## src/rtl/alu_pkg.sv

```systemverilog
// alu_pkg: shared state encoding, opcode/fcode values and flag bit positions for the ALU issue front-end
package alu_pkg;
  typedef enum logic [1:0] {IDLE = 2'd0, DRIVE = 2'd1, RESP = 2'd2} state_t;
  localparam logic [2:0] OPC_REG    = 3'd0;
  localparam logic [2:0] OPC_IMM    = 3'd1;
  localparam logic [3:0] FCODE_ADD  = 4'h0;
  localparam logic [3:0] FCODE_FCLR = 4'hF;
  localparam int FLAG_C = 3;
  localparam int FLAG_Z = 2;
  localparam int FLAG_S = 1;
  localparam int FLAG_O = 0;
endpackage

```

## src/rtl/alu_issue_ctrl.sv

```systemverilog
// alu_issue_ctrl: registers one decoded op into the ALU, captures its result and flags, hands it to writeback
// Optional feature: define STICKY_OVF_EN to make the overflow flag sticky until a flag-clear op.
module alu_issue_ctrl
  import alu_pkg::*;
#(
  parameter int         DATA_W  = 32,
  parameter int         IMM_W   = 16,
  parameter logic [2:0] IMM_OPC = OPC_IMM
) (
  input  logic              clk,
  input  logic              rst,
  input  logic              flush,
  input  logic              req_valid,
  output logic              req_ready,
  input  logic [2:0]        req_opcode,
  input  logic [3:0]        req_fcode,
  input  logic [DATA_W-1:0] req_rs,
  input  logic [DATA_W-1:0] req_rt,
  input  logic [IMM_W-1:0]  req_imm,
  output logic [DATA_W-1:0] alu_inp1,
  output logic [DATA_W-1:0] alu_inp2,
  output logic [2:0]        alu_opcode,
  output logic [3:0]        alu_fcode,
  input  logic [DATA_W-1:0] alu_out,
  input  logic [DATA_W-1:0] alu_ext_out,
  input  logic              alu_c,
  input  logic              alu_z,
  input  logic              alu_s,
  input  logic              alu_o,
  output logic              res_valid,
  input  logic              res_ready,
  output logic [DATA_W-1:0] res_data,
  output logic [DATA_W-1:0] res_ext,
  output logic [3:0]        flags
);
  state_t            state_q, state_d;
  logic [DATA_W-1:0] inp1_q, inp2_q, data_q, ext_q;
  logic [2:0]        opc_q;
  logic [3:0]        fc_q, flags_q, flags_d;
  logic              accept, capture, upd_flags, ovf;

  always_ff @(posedge clk or posedge rst)
    if (rst) state_q <= IDLE;
    else     state_q <= state_d;

  always_comb begin
    state_d = flush               ? IDLE :
              (state_q == IDLE)   ? (req_valid ? DRIVE : IDLE) :
              (state_q == DRIVE)  ? RESP :
              res_ready           ? IDLE : RESP;
  end

  always_comb begin
    req_ready = (state_q == IDLE);
    res_valid = (state_q == RESP);
  end

  assign accept    = (state_q == IDLE) && req_valid && !flush;
  assign capture   = (state_q == DRIVE) && !flush;
  assign upd_flags = capture && (opc_q == OPC_REG || opc_q == IMM_OPC);

`ifdef STICKY_OVF_EN
  // The flag-clear op is the only way, short of reset, to drop a latched overflow.
  assign ovf = (opc_q == OPC_REG && fc_q == FCODE_FCLR) ? 1'b0 : (flags_q[FLAG_O] | alu_o);
`else
  assign ovf = alu_o;
`endif

  always_comb begin
    flags_d         = flags_q;
    flags_d[FLAG_C] = alu_c;
    flags_d[FLAG_Z] = alu_z;
    flags_d[FLAG_S] = alu_s;
    flags_d[FLAG_O] = ovf;
  end

  always_ff @(posedge clk or posedge rst)
    if (rst) begin
      opc_q   <= '0;
      fc_q    <= '0;
      inp1_q  <= '0;
      inp2_q  <= '0;
      data_q  <= '0;
      ext_q   <= '0;
      flags_q <= '0;
    end else begin
      if (accept) begin
        opc_q  <= req_opcode;
        fc_q   <= req_fcode;
        inp1_q <= req_rs;
        inp2_q <= (req_opcode == IMM_OPC) ? {{(DATA_W-IMM_W){req_imm[IMM_W-1]}}, req_imm} : req_rt;
      end
      if (capture) begin
        data_q <= alu_out;
        ext_q  <= alu_ext_out;
      end
      if (upd_flags) flags_q <= flags_d;
    end

  assign alu_inp1   = inp1_q;
  assign alu_inp2   = inp2_q;
  assign alu_opcode = opc_q;
  assign alu_fcode  = fc_q;
  assign res_data   = data_q;
  assign res_ext    = ext_q;
  assign flags      = flags_q;
endmodule
```

## config.mk

```make
export PLATFORM = asap7
export DESIGN_NAME = alu_issue_ctrl
export DESIGN_NICKNAME = d
export VERILOG_FILES = /design/src/rtl/alu_pkg.sv /design/src/rtl/alu_issue_ctrl.sv
export SDC_FILE = /design/constraint.sdc
export NUM_CORES = 1
export LEC_CHECK = 0
export BUFFER_PORTS_ARGS = -buffer_cell BUFx2_ASAP7_75t_R
export CAP_MARGIN = 20
export CELL_PAD_IN_SITES_DETAIL_PLACEMENT = 0
export CELL_PAD_IN_SITES_GLOBAL_PLACEMENT = 2
export CORE_MARGIN = 1
export CORE_UTILIZATION = 34
export CORNER = WC
export DETAILED_ROUTE_END_ITERATION = 10
export GPL_TIMING_DRIVEN = 0
export PLACE_DENSITY = 0.87
export SETUP_SLACK_MARGIN = 15.0
export SLEW_MARGIN = 20
export SYNTH_ARGS = -nofsm -noshare
export SYNTH_HDL_FRONTEND = slang
export SYNTH_SLANG_ARGS = --single-unit
export TNS_END_PERCENT = 10
```

## constraint.sdc

```tcl
# times in ps, capacitances in fF
create_clock -name clk -period 1004 [get_ports clk]
set_clock_uncertainty 20 [all_clocks]
set_input_delay 200.8 -clock clk [delete_from_list [all_inputs] [get_ports clk]]
set_output_delay 200.8 -clock clk [all_outputs]
set_load 0.5 [all_outputs]
```

==> flow_summary.ini, run 1 <==
[synth]
netlist_area_um2 = 112.7
yosys.area.top_type = DFFASRHQNx1
ys.flop_type = DFFASRHQNx1
yosys_warnings = 1
netlist_instances = 705
avgSynthCellArea_um2 = 0.1599
ys_ff_latch = 141
seq_area_frac_synth_pct = 47.41
synthTopCellsByArea = DFFASRHQNx1 (47%), OA31x2 (12%), OA21x2 (9.3%)
synth_top_area_share_pct = 47.41
async_flop_share_pct = 100.0
ys_types = 24

[critical_path]
required_ps = 783
start_kind = flop
end_kind = output pin
crit_type = flop to output pin
arrival_ps = 449
cp_max_fo = 10

[floorplan]
core-area_um2 = 328.2
start_util_pct = 34.35
chipHeight_um = 20.21
row_count = 67
die_x_um = 20.21
io_pins = 301
die-area_um2 = 408.4

[clocking]
cts_resized = 0
clockBufferDepth = 2
cts_tree = built
clkLatencyLatePin_ps = 124
cts.clk_slew.worst_paths_ps = 23
clock_sink_count = 141
clock-root-buffer = BUFx4
ctsHoldBuffers = 0
ctsHtreeMaxLevel = 4
cts_made_buffers = 17
cts_setup_buffers = 0

[final_layout]
nets = 1324
drive_above_1_share_pct = 52.59
mostFrequentLayoutCells = BUFx2 (349), INVx1 (146), DFFASRHQNx1 (141), TIEHIx1 (141)
finalInstanceArea_um2 = 151.4
final_util_pct = 46.12
syn_to_final_growth_pct = 34.26
fillers = 1694
final_common_cell = BUFx2
n_antenna_cell = 0

[global_routing]
use_m3_pct = 16.15
use_m4_pct = 4.483
top_usage_layer = M2
grt_max_degree = 31
grt_usage_pct = 8.870
grt_pass1_vias = 8127
grt.overflow.total = 0
grt_pass1_wl_mm = 4.538
m2_usage_pct = 19.64

[status]
status = completed

[sta]
rsz0062_at_grt = false
slew_headroom_pct = 69.75
setup_violations = 0
final-hold-violation-count = 0
worstMarginPinSlew_ps = 96.79
fin_crit_ps = 669.7
slew_viol_final = 0
fmaxAchievable_mhz = 1493
post-route-period-util_pct = 66.70

[placement]
numPortBuffers = 295
placed_cell_area_um2 = 145.9
dpl.hpwl_mm = 2.337
gp_congestion = 0.5513

[drt]
vias_per_cell = 6.556
postRouteWirelength_mm = 2.993
dr.pass1.iters = 4
drc = 0
drt_iter0_markers = 93
wire_per_inst_um = 2.283
vias = 8595
ant_nets = 0

[power]
power_density_nw_per_um2 = 3002
irDropWorstVdd_mv = 0.9244
p_leak_nw = 1390

[flow_run]
maxCapViolCount = 0

[hold_path]
hp-class = flop to flop
## metrics by stage
| stage | hold WS (ps) | setup slack (ps) | cells | TNS (ps) | power [mW] |
|---|---|---|---|---|---|
| after floorplan | 61.21 | 110.7 | 845 | 0 | 0.2703 |
| after global placement | 64.64 | -135.3 | 1274 | -18023 | 0.3286 |
| after detailed placement | 65.18 | 464.9 | 1279 | 0 | 0.3288 |
| after CTS | 65.07 | 326.9 | 1311 | 0 | 0.4597 |
| after global routing | 66.43 | 309.8 | 1311 | 0 | 0.4726 |
| final | 64.61 | 334.3 | 1311 | 0 | 0.4545 |
## critical path, stage by stage, from the launching register on
cell	delay (ps)
DFFASRHQNx1	127
BUFx2	70
BUFx2	57
AND2x2	39
BUFx2	28
## cells by family (layout without fill, tap and decap cells)
kind of cell / count (synthesis) / count (layout) / share of synthesized area (%)
buf+inv: 230 / 562 / 11.95
flops: 141 / 141 / 47.41
compound gates: 204 / 204 / 28.88
other cells: 1 / 141 / 0.03879
simple gates: 129 / 129 / 11.73
## synth_stat cells (2+ instances only)
cell         instances
INVx1              147
DFFASRHQNx1        141
OA21x2             103
OR4x1              103
OA31x2              64
BUFx2               53
AO31x2              32
AND4x1              16
BUFx3               12
BUFx6f               7
INVx2                5
AND5x1               4
AOI21x1              4
BUFx4f               3
AND2x2               2
## registers in the layout, indices dropped and copies added (netlist names)
name and count:
alu_fcode 4, alu_inp1 32, alu_inp2 32, alu_opcode 3, flags 4, res_data 32, res_ext 32, state_q 2
## final timing paths
| check | cells past startpoint | from | slack (ps) | to |
|---|---|---|---|---|
| max | 4 | state_q[0] | 334 | res_valid |
| min | 1 | flags[0] | 65 | flags[0] |
| max reg2reg | 5 | state_q[0] | 596 | alu_inp2[27] |
| min reg2reg | 1 | flags[0] | 65 | flags[0] |
| max in group asynchronous | 5 | rst | 693 | alu_inp1[13] |
| min in group asynchronous | 2 | rst | 73 | res_data[18] |
## layer usage
metal / part of all wire, % / vias up / wire length, um
M1: - / 3227 / -
M2: 38 / 4684 / 1145
M3: 44 / 513 / 1316
M4: 11 / 169 / 341
M5: 6.3 / 2 / 189
M6: 0 / 0 / 0
M7: 0 / - / 0
## layout make-up
cell class / count / area (um^2) / share of cell area, %
well taps: 134 / 3.907 / 2.581
tie cells: 141 / 6.167 / 4.074
repair buffers: 300 / 23.05 / 15.23
multi-input cells: 333 / 45.78 / 30.24
plain buffers: 77 / 6.663 / 4.402
clock buffers: 23 / 4.403 / 2.909
clock inverters: 9 / 1.094 / 0.7224
flip-flops and latches: 141 / 53.45 / 35.31
inverters: 153 / 6.853 / 4.527
## where the power goes
| group | internal, mW | switching (mW) | total (mW) | leakage (nW) |
|---|---|---|---|---|
| Combinational | 0.0827 | 0.0655 | 0.149 | 912 |
| Sequential | 0.165 | 0.00966 | 0.176 | 373 |
| Clock | 0.0748 | 0.0549 | 0.130 | 105 |
| Total | 0.323 | 0.130 | 0.454 | 1390 |
Power figures use the tool's default switching activity.
==> inputs of run 2 (changes only) <==
Settings changed: ABC_AREA set to 1, CORE_UTILIZATION 34 to 31, PLACE_DENSITY 0.87 to 0.85.
Clock period 1004 ps to 650 ps, I/O delays scaled along.
==> run 2 against run 1 <==
Compared with the run above:
- cell count fell by 3.2%
- sequential power up 60%
- core utilization is 2.3 points lower
- critical endpoint is now req_ready
- setup slack got worse by 150 ps
==> flow_summary.ini, run 2 <==
[synth]
ys_ff_latch = 141
synth_compound_area_share_pct = 18.26
netlist_instances = 662
seq_area_frac_synth_pct = 55.19
synthSimpleGateAreaFrac_pct = 17.10
yosys.area.top_type = DFFASRHQNx1
async_flop_share_pct = 100.0
synthTopCellsByArea = DFFASRHQNx1 (55%), NAND2x1 (13%), OAI21x1 (8.2%)
synthXorXnorAreaFrac_pct = 0
ys_types = 20
yosys_warnings = 1
synth_top_area_share_pct = 55.19
avgSynthCellArea_um2 = 0.1463
synth_common_cells = INVx1 (146), DFFASRHQNx1 (141), NAND2x1 (139)
synthAdderAreaFrac_pct = 0
yosysMostFrequentCell = INVx1
netlist_area_um2 = 96.86
synth_comb_area_leader = compound AO/OA/AOI/OAI gates
ys.flop_type = DFFASRHQNx1

[final_layout]
stdcell_count = 1269
nets = 1286
final_common_cell = BUFx2
final_util_pct = 43.83
finalInstanceArea_um2 = 135.4
drive_above_1_share_pct = 39.24
mostFrequentLayoutCells = BUFx2 (323), INVx1 (145), DFFASRHQNx1 (141), TIEHIx1 (141), NAND2x1 (139)
n_antenna_cell = 0
syn_to_final_growth_pct = 39.82

[sta]
worstMarginPinSlew_ps = 141.0
final-hold-violation-count = 0
post-route-period-util_pct = 71.86
tns_ps = 0
layout_setup_ws_ps = 182.9
fmaxAchievable_mhz = 2141
rsz0062_at_grt = false
fin_crit_ps = 467.1
slew_headroom_pct = 55.93
slew_viol_final = 0
setup_violations = 0

[floorplan]
chipHeight_um = 19.68
start_util_pct = 31.35
core-area_um2 = 309.0
io_pins = 301
row_count = 65
die-area_um2 = 387.1
die_x_um = 19.68

[global_routing]
grt_usage_pct = 7.823
grt_max_degree = 41
grt_pass1_vias = 6903
grt_pass1_wl_mm = 3.762
grt.overflow.total = 0

[drt]
postRouteWirelength_mm = 2.450
ant_nets = 0
vias_per_cell = 5.561
dr.pass1.iters = 3
drc = 0
wire_per_inst_um = 1.931
vias = 7057
drt_iter0_markers = 125

[clocking]
cts_resized = 0
clkLatencyLatePin_ps = 123
ctsHtreeMaxLevel = 4
cts_tree = built
clock_sink_count = 141
cts.clk_slew.worst_paths_ps = 23
cts_made_buffers = 17
clockBufferDepth = 2
clock-root-buffer = BUFx4

[critical_path]
arrival_ps = 317
crit_type = flop to output pin
cp_max_fo = 4
end_kind = output pin
required_ps = 500
start_kind = flop

[power]
p_leak_nw = 1256
irDropWorstVdd_mv = 1.438
power_density_nw_per_um2 = 4918

[placement]
gp_congestion = 0.5510
placed_cell_area_um2 = 129.7
dpl.hpwl_mm = 1.980
dp_cells = 1235
dp_slack_ps = 174.5
numPortBuffers = 300

[flow_run]
maxCapViolCount = 0

[status]
status = completed

[hold_path]
hp-class = input port to async pin
## run 2: area by class of cell
| cell class | count | area [um^2] |
|---|---|---|
| Timing Repair Buffer | 305 | 22.98 |
| Buffer | 33 | 2.668 |
| Clock buffer | 23 | 4.534 |
| Inverter | 147 | 6.517 |
| Sequential cell | 141 | 53.45 |
| Fill cell | 1683 | 173.5 |
| Tap cell | 130 | 3.791 |
| Tie cell | 141 | 6.167 |
| Clock inverter | 9 | 1.064 |
| Multi-Input combinational cell | 340 | 34.25 |
## run 2: cell families after synthesis
| logic type | Yosys count |
|---|---|
| and+or+nand+nor | 184 |
| buffers and inverters | 180 |
| AOI/OAI and AO/OA | 156 |
| DFF | 141 |
| other | 1 |
## run 2: what timing repair did
action,in CTS,in global routing
hold buffers,0,2
setup buffers,0,0
setup endpoints to repair,0,0
endpoints found under the hold margin,0,1
## run 2: layer usage
metal	GRT usage, %	wire length [um]
M7	0	0
M6	0	0
M5	2.841	136
M4	6.360	392
M3	13.26	1000
M2	16.59	920
## run 2: critical path, cell delays in order (launching register included)
cell and delay, ps:
DFFASRHQNx1 112, AND2x4 49, BUFx2 32
## run 2: stage by stage
step	hold slack [ps]	total power, mW
floorplan	59.35	0.3810
finish	6.555	0.6659
global placement	61.55	0.4671
detailed placement	61.90	0.4690
global route	1.876	0.6943
CTS	0.9389	0.6738
## run 2: path summary, 6_finish.rpt
check,start,end,slack (ps),cells after the start
hold reg to reg,res_ext[10],res_ext[10],61,1
setup reg to reg,state_q[0],res_ext[12],228,7
hold / removal,rst,alu_inp2[27],7,2
max in group asynchronous,rst,res_data[24],433,4
setup / recovery,state_q[1],req_ready,183,2
min in group clk,req_fcode[0],alu_fcode[0],14,2
## run 2: report_power, final
group | internal (mW) | switching [mW]
clock | 0.119 | 0.0849
sequential | 0.248 | 0.0333
combinational | 0.100 | 0.0794
total | 0.467 | 0.198
==> inputs of run 3 (changes only) <==
Settings changed: CORE_UTILIZATION 31 to 28, PLACE_DENSITY 0.85 to 0.81.
Clock period 650 ps to 390 ps, I/O delays scaled along.
==> run 3 against run 2 <==
Compared with the run above:
- the run now ends with negative setup slack unresolved
- hold slack better by 1.4 ps
- sequential cell count unchanged
- global-route usage is 0.055 points higher
==> flow_summary.ini, run 3 (same netlist as run 2, synthesis figures left out) <==
[final_layout]
stdcell_count = 1612
mostFrequentLayoutCells = BUFx2 (504), BUFx3 (146), INVx1 (141), DFFASRHQNx1 (141), TIEHIx1 (141)
nets = 1623
syn_to_final_growth_pct = 68.98
n_antenna_cell = 0
final_common_cell = BUFx2
fillers = 1861
drive_above_1_share_pct = 53.39

[placement]
gp_congestion = 0.5564
dp_cells = 1240
numPortBuffers = 300
dpl.hpwl_mm = 2.013

[global_routing]
grt_usage_pct = 7.879
grt_max_degree = 55
grt.overflow.total = 0
grt_pass1_wl_mm = 4.297
grt_pass1_vias = 8397

[critical_path]
path_cells = BUFx3 > NOR2x1 > BUFx3
cp_max_fo = 3
path_buf_inv = 2
end_kind = output pin
cp_top_family = flip-flops
critPathMaxStageDelay_ps = 104
crit_type = flop to output pin
crit_top_cell = BUFx3
required_ps = 292
arrival_ps = 311
worst_path_max_delay_cell = DFFASRHQNx1
start_kind = flop

[sta]
fin_crit_ps = 409.5
final-hold-violation-count = 0
post-route-period-util_pct = 105.0
setup_violations = 21
slew_headroom_pct = 65.39
rsz0062_at_grt = true
layout_setup_ws_ps = -19.46
slew_viol_final = 0
fmaxAchievable_mhz = 2442
worstMarginPinSlew_ps = 110.8

[drt]
vias_per_cell = 5.406
postRouteWirelength_mm = 2.736
ant_nets = 0
drc = 0
dr.pass1.iters = 4
vias = 8714
wire_per_inst_um = 1.697
drt_iter0_markers = 125

[floorplan]
chipHeight_um = 20.60
die-area_um2 = 424.3
io_pins = 301
die_x_um = 20.60
row_count = 68
core-area_um2 = 340.1
start_util_pct = 28.48

[clocking]
ctsHtreeMaxLevel = 4
cts.clk_slew.worst_paths_ps = 22
clkLatencyLatePin_ps = 124
cts_made_buffers = 17
cts_tree = built
clock_sink_count = 141
clock-root-buffer = BUFx4
clockBufferDepth = 2

[status]
status = finished, violations left
violations = negative setup slack

[power]
power_density_nw_per_um2 = 7219
netSwitchingPower_mw = 0.3416
internal_power_mw = 0.8381
p_leak_nw = 1727
irDropWorstVdd_mv = 2.571
p_total_mw = 1.182
pwr-share-comb_pct = 33.2
seqPwrFrac_pct = 39.6
swShare_pct = 28.92
clkPwrFrac_pct = 27.2

[hold_path]
hp-class = input port to flop

[flow_run]
maxCapViolCount = 0
## run 3: cell types whose count changed in the layout (fill, tap and decap cells not counted), moves of 3 or more
cell and change:
BUFx12f +4, BUFx16f -3, BUFx2 +181, BUFx3 +136, BUFx4f +7, BUFx6f +13, INVx1 -4, INVx2 +4
INVx3 +4, INVx4 -3
## run 3: worst paths after layout
check | endpoint | slack (ps) | cells past startpoint | from
setup / recovery | res_valid | -19 | 3 | state_q[1]
hold / removal | state_q[1] | 8 | 4 | flush
setup reg to reg | res_ext[3] | -7 | 8 | state_q[0]
hold reg to reg | res_ext[8] | 61 | 1 | res_ext[8]
max in group asynchronous | alu_inp2[4] | 206 | 5 | rst
min in group asynchronous | res_data[19] | 9 | 4 | rst
## run 3: repair_timing
item                                    in CTS  in global routing
resized for setup                          115                 88
endpoints found under the hold margin      185                 30
setup buffers                                4                 19
hold buffers                               257                 59
cloned                                       1                  0
endpoints found under the setup margin     205                237
pin swaps                                   12                  2
## run 3: power by group through the flow
stage	logic, mW	clock network [mW]	registers, mW
after global routing	0.418	0.340	0.474
after detailed placement	0.307	0	0.475
after global placement	0.303	0	0.475
after CTS	0.364	0.329	0.469
after floorplan	0.166	0	0.468
final	0.393	0.321	0.467
## run 3: area by class of cell
type / instances / area [um^2] / share of cell area [%]
multi-input cells: 340 / 34.25 / 20.93
inverters: 147 / 6.605 / 4.036
clock buffers: 24 / 4.374 / 2.673
well taps: 136 / 3.966 / 2.423
tie cells: 141 / 6.167 / 3.768
clock inverters: 8 / 0.6561 / 0.4009
repair buffers: 642 / 49.78 / 30.41
plain buffers: 33 / 4.418 / 2.699
flip-flops and latches: 141 / 53.45 / 32.66
## run 3: metal layers
metal / routed length (um) / GRT usage [%]
M4: 337 / 4.371
M2: 1041 / 17.34
M7: 0 / 0
M6: 0 / 0
M5: 116 / 2.723
M3: 1240 / 14.54
## run 3: worst register-to-register path, delay by kind of cell (launching register included)
family,cells,stage delay (ps)
buffers and inverters,5,165
flip-flops,1,104
AND/OR/NAND/NOR,2,60
AO/OA/AOI/OAI,1,13
## run 3: stage by stage
| stage | setup slack, ps | cell area, um^2 | TNS [ps] | hold slack [ps] | util [%] |
|---|---|---|---|---|---|
| after floorplan | 3.188 | 103.0 | 0 | 48.75 | - |
| after global placement | -37.07 | 128.8 | -5881 | 61.49 | 37.89 |
| after global routing | -39.15 | 163.7 | -814.2 | 1.093 | 48.13 |
| after CTS | -26.32 | 156.2 | -45.29 | -38.51 | 45.93 |
| after detailed placement | -34.96 | 129.8 | -1836 | 61.97 | 38.17 |
| final | -19.46 | 163.7 | -101.2 | 7.989 | 48.13 |
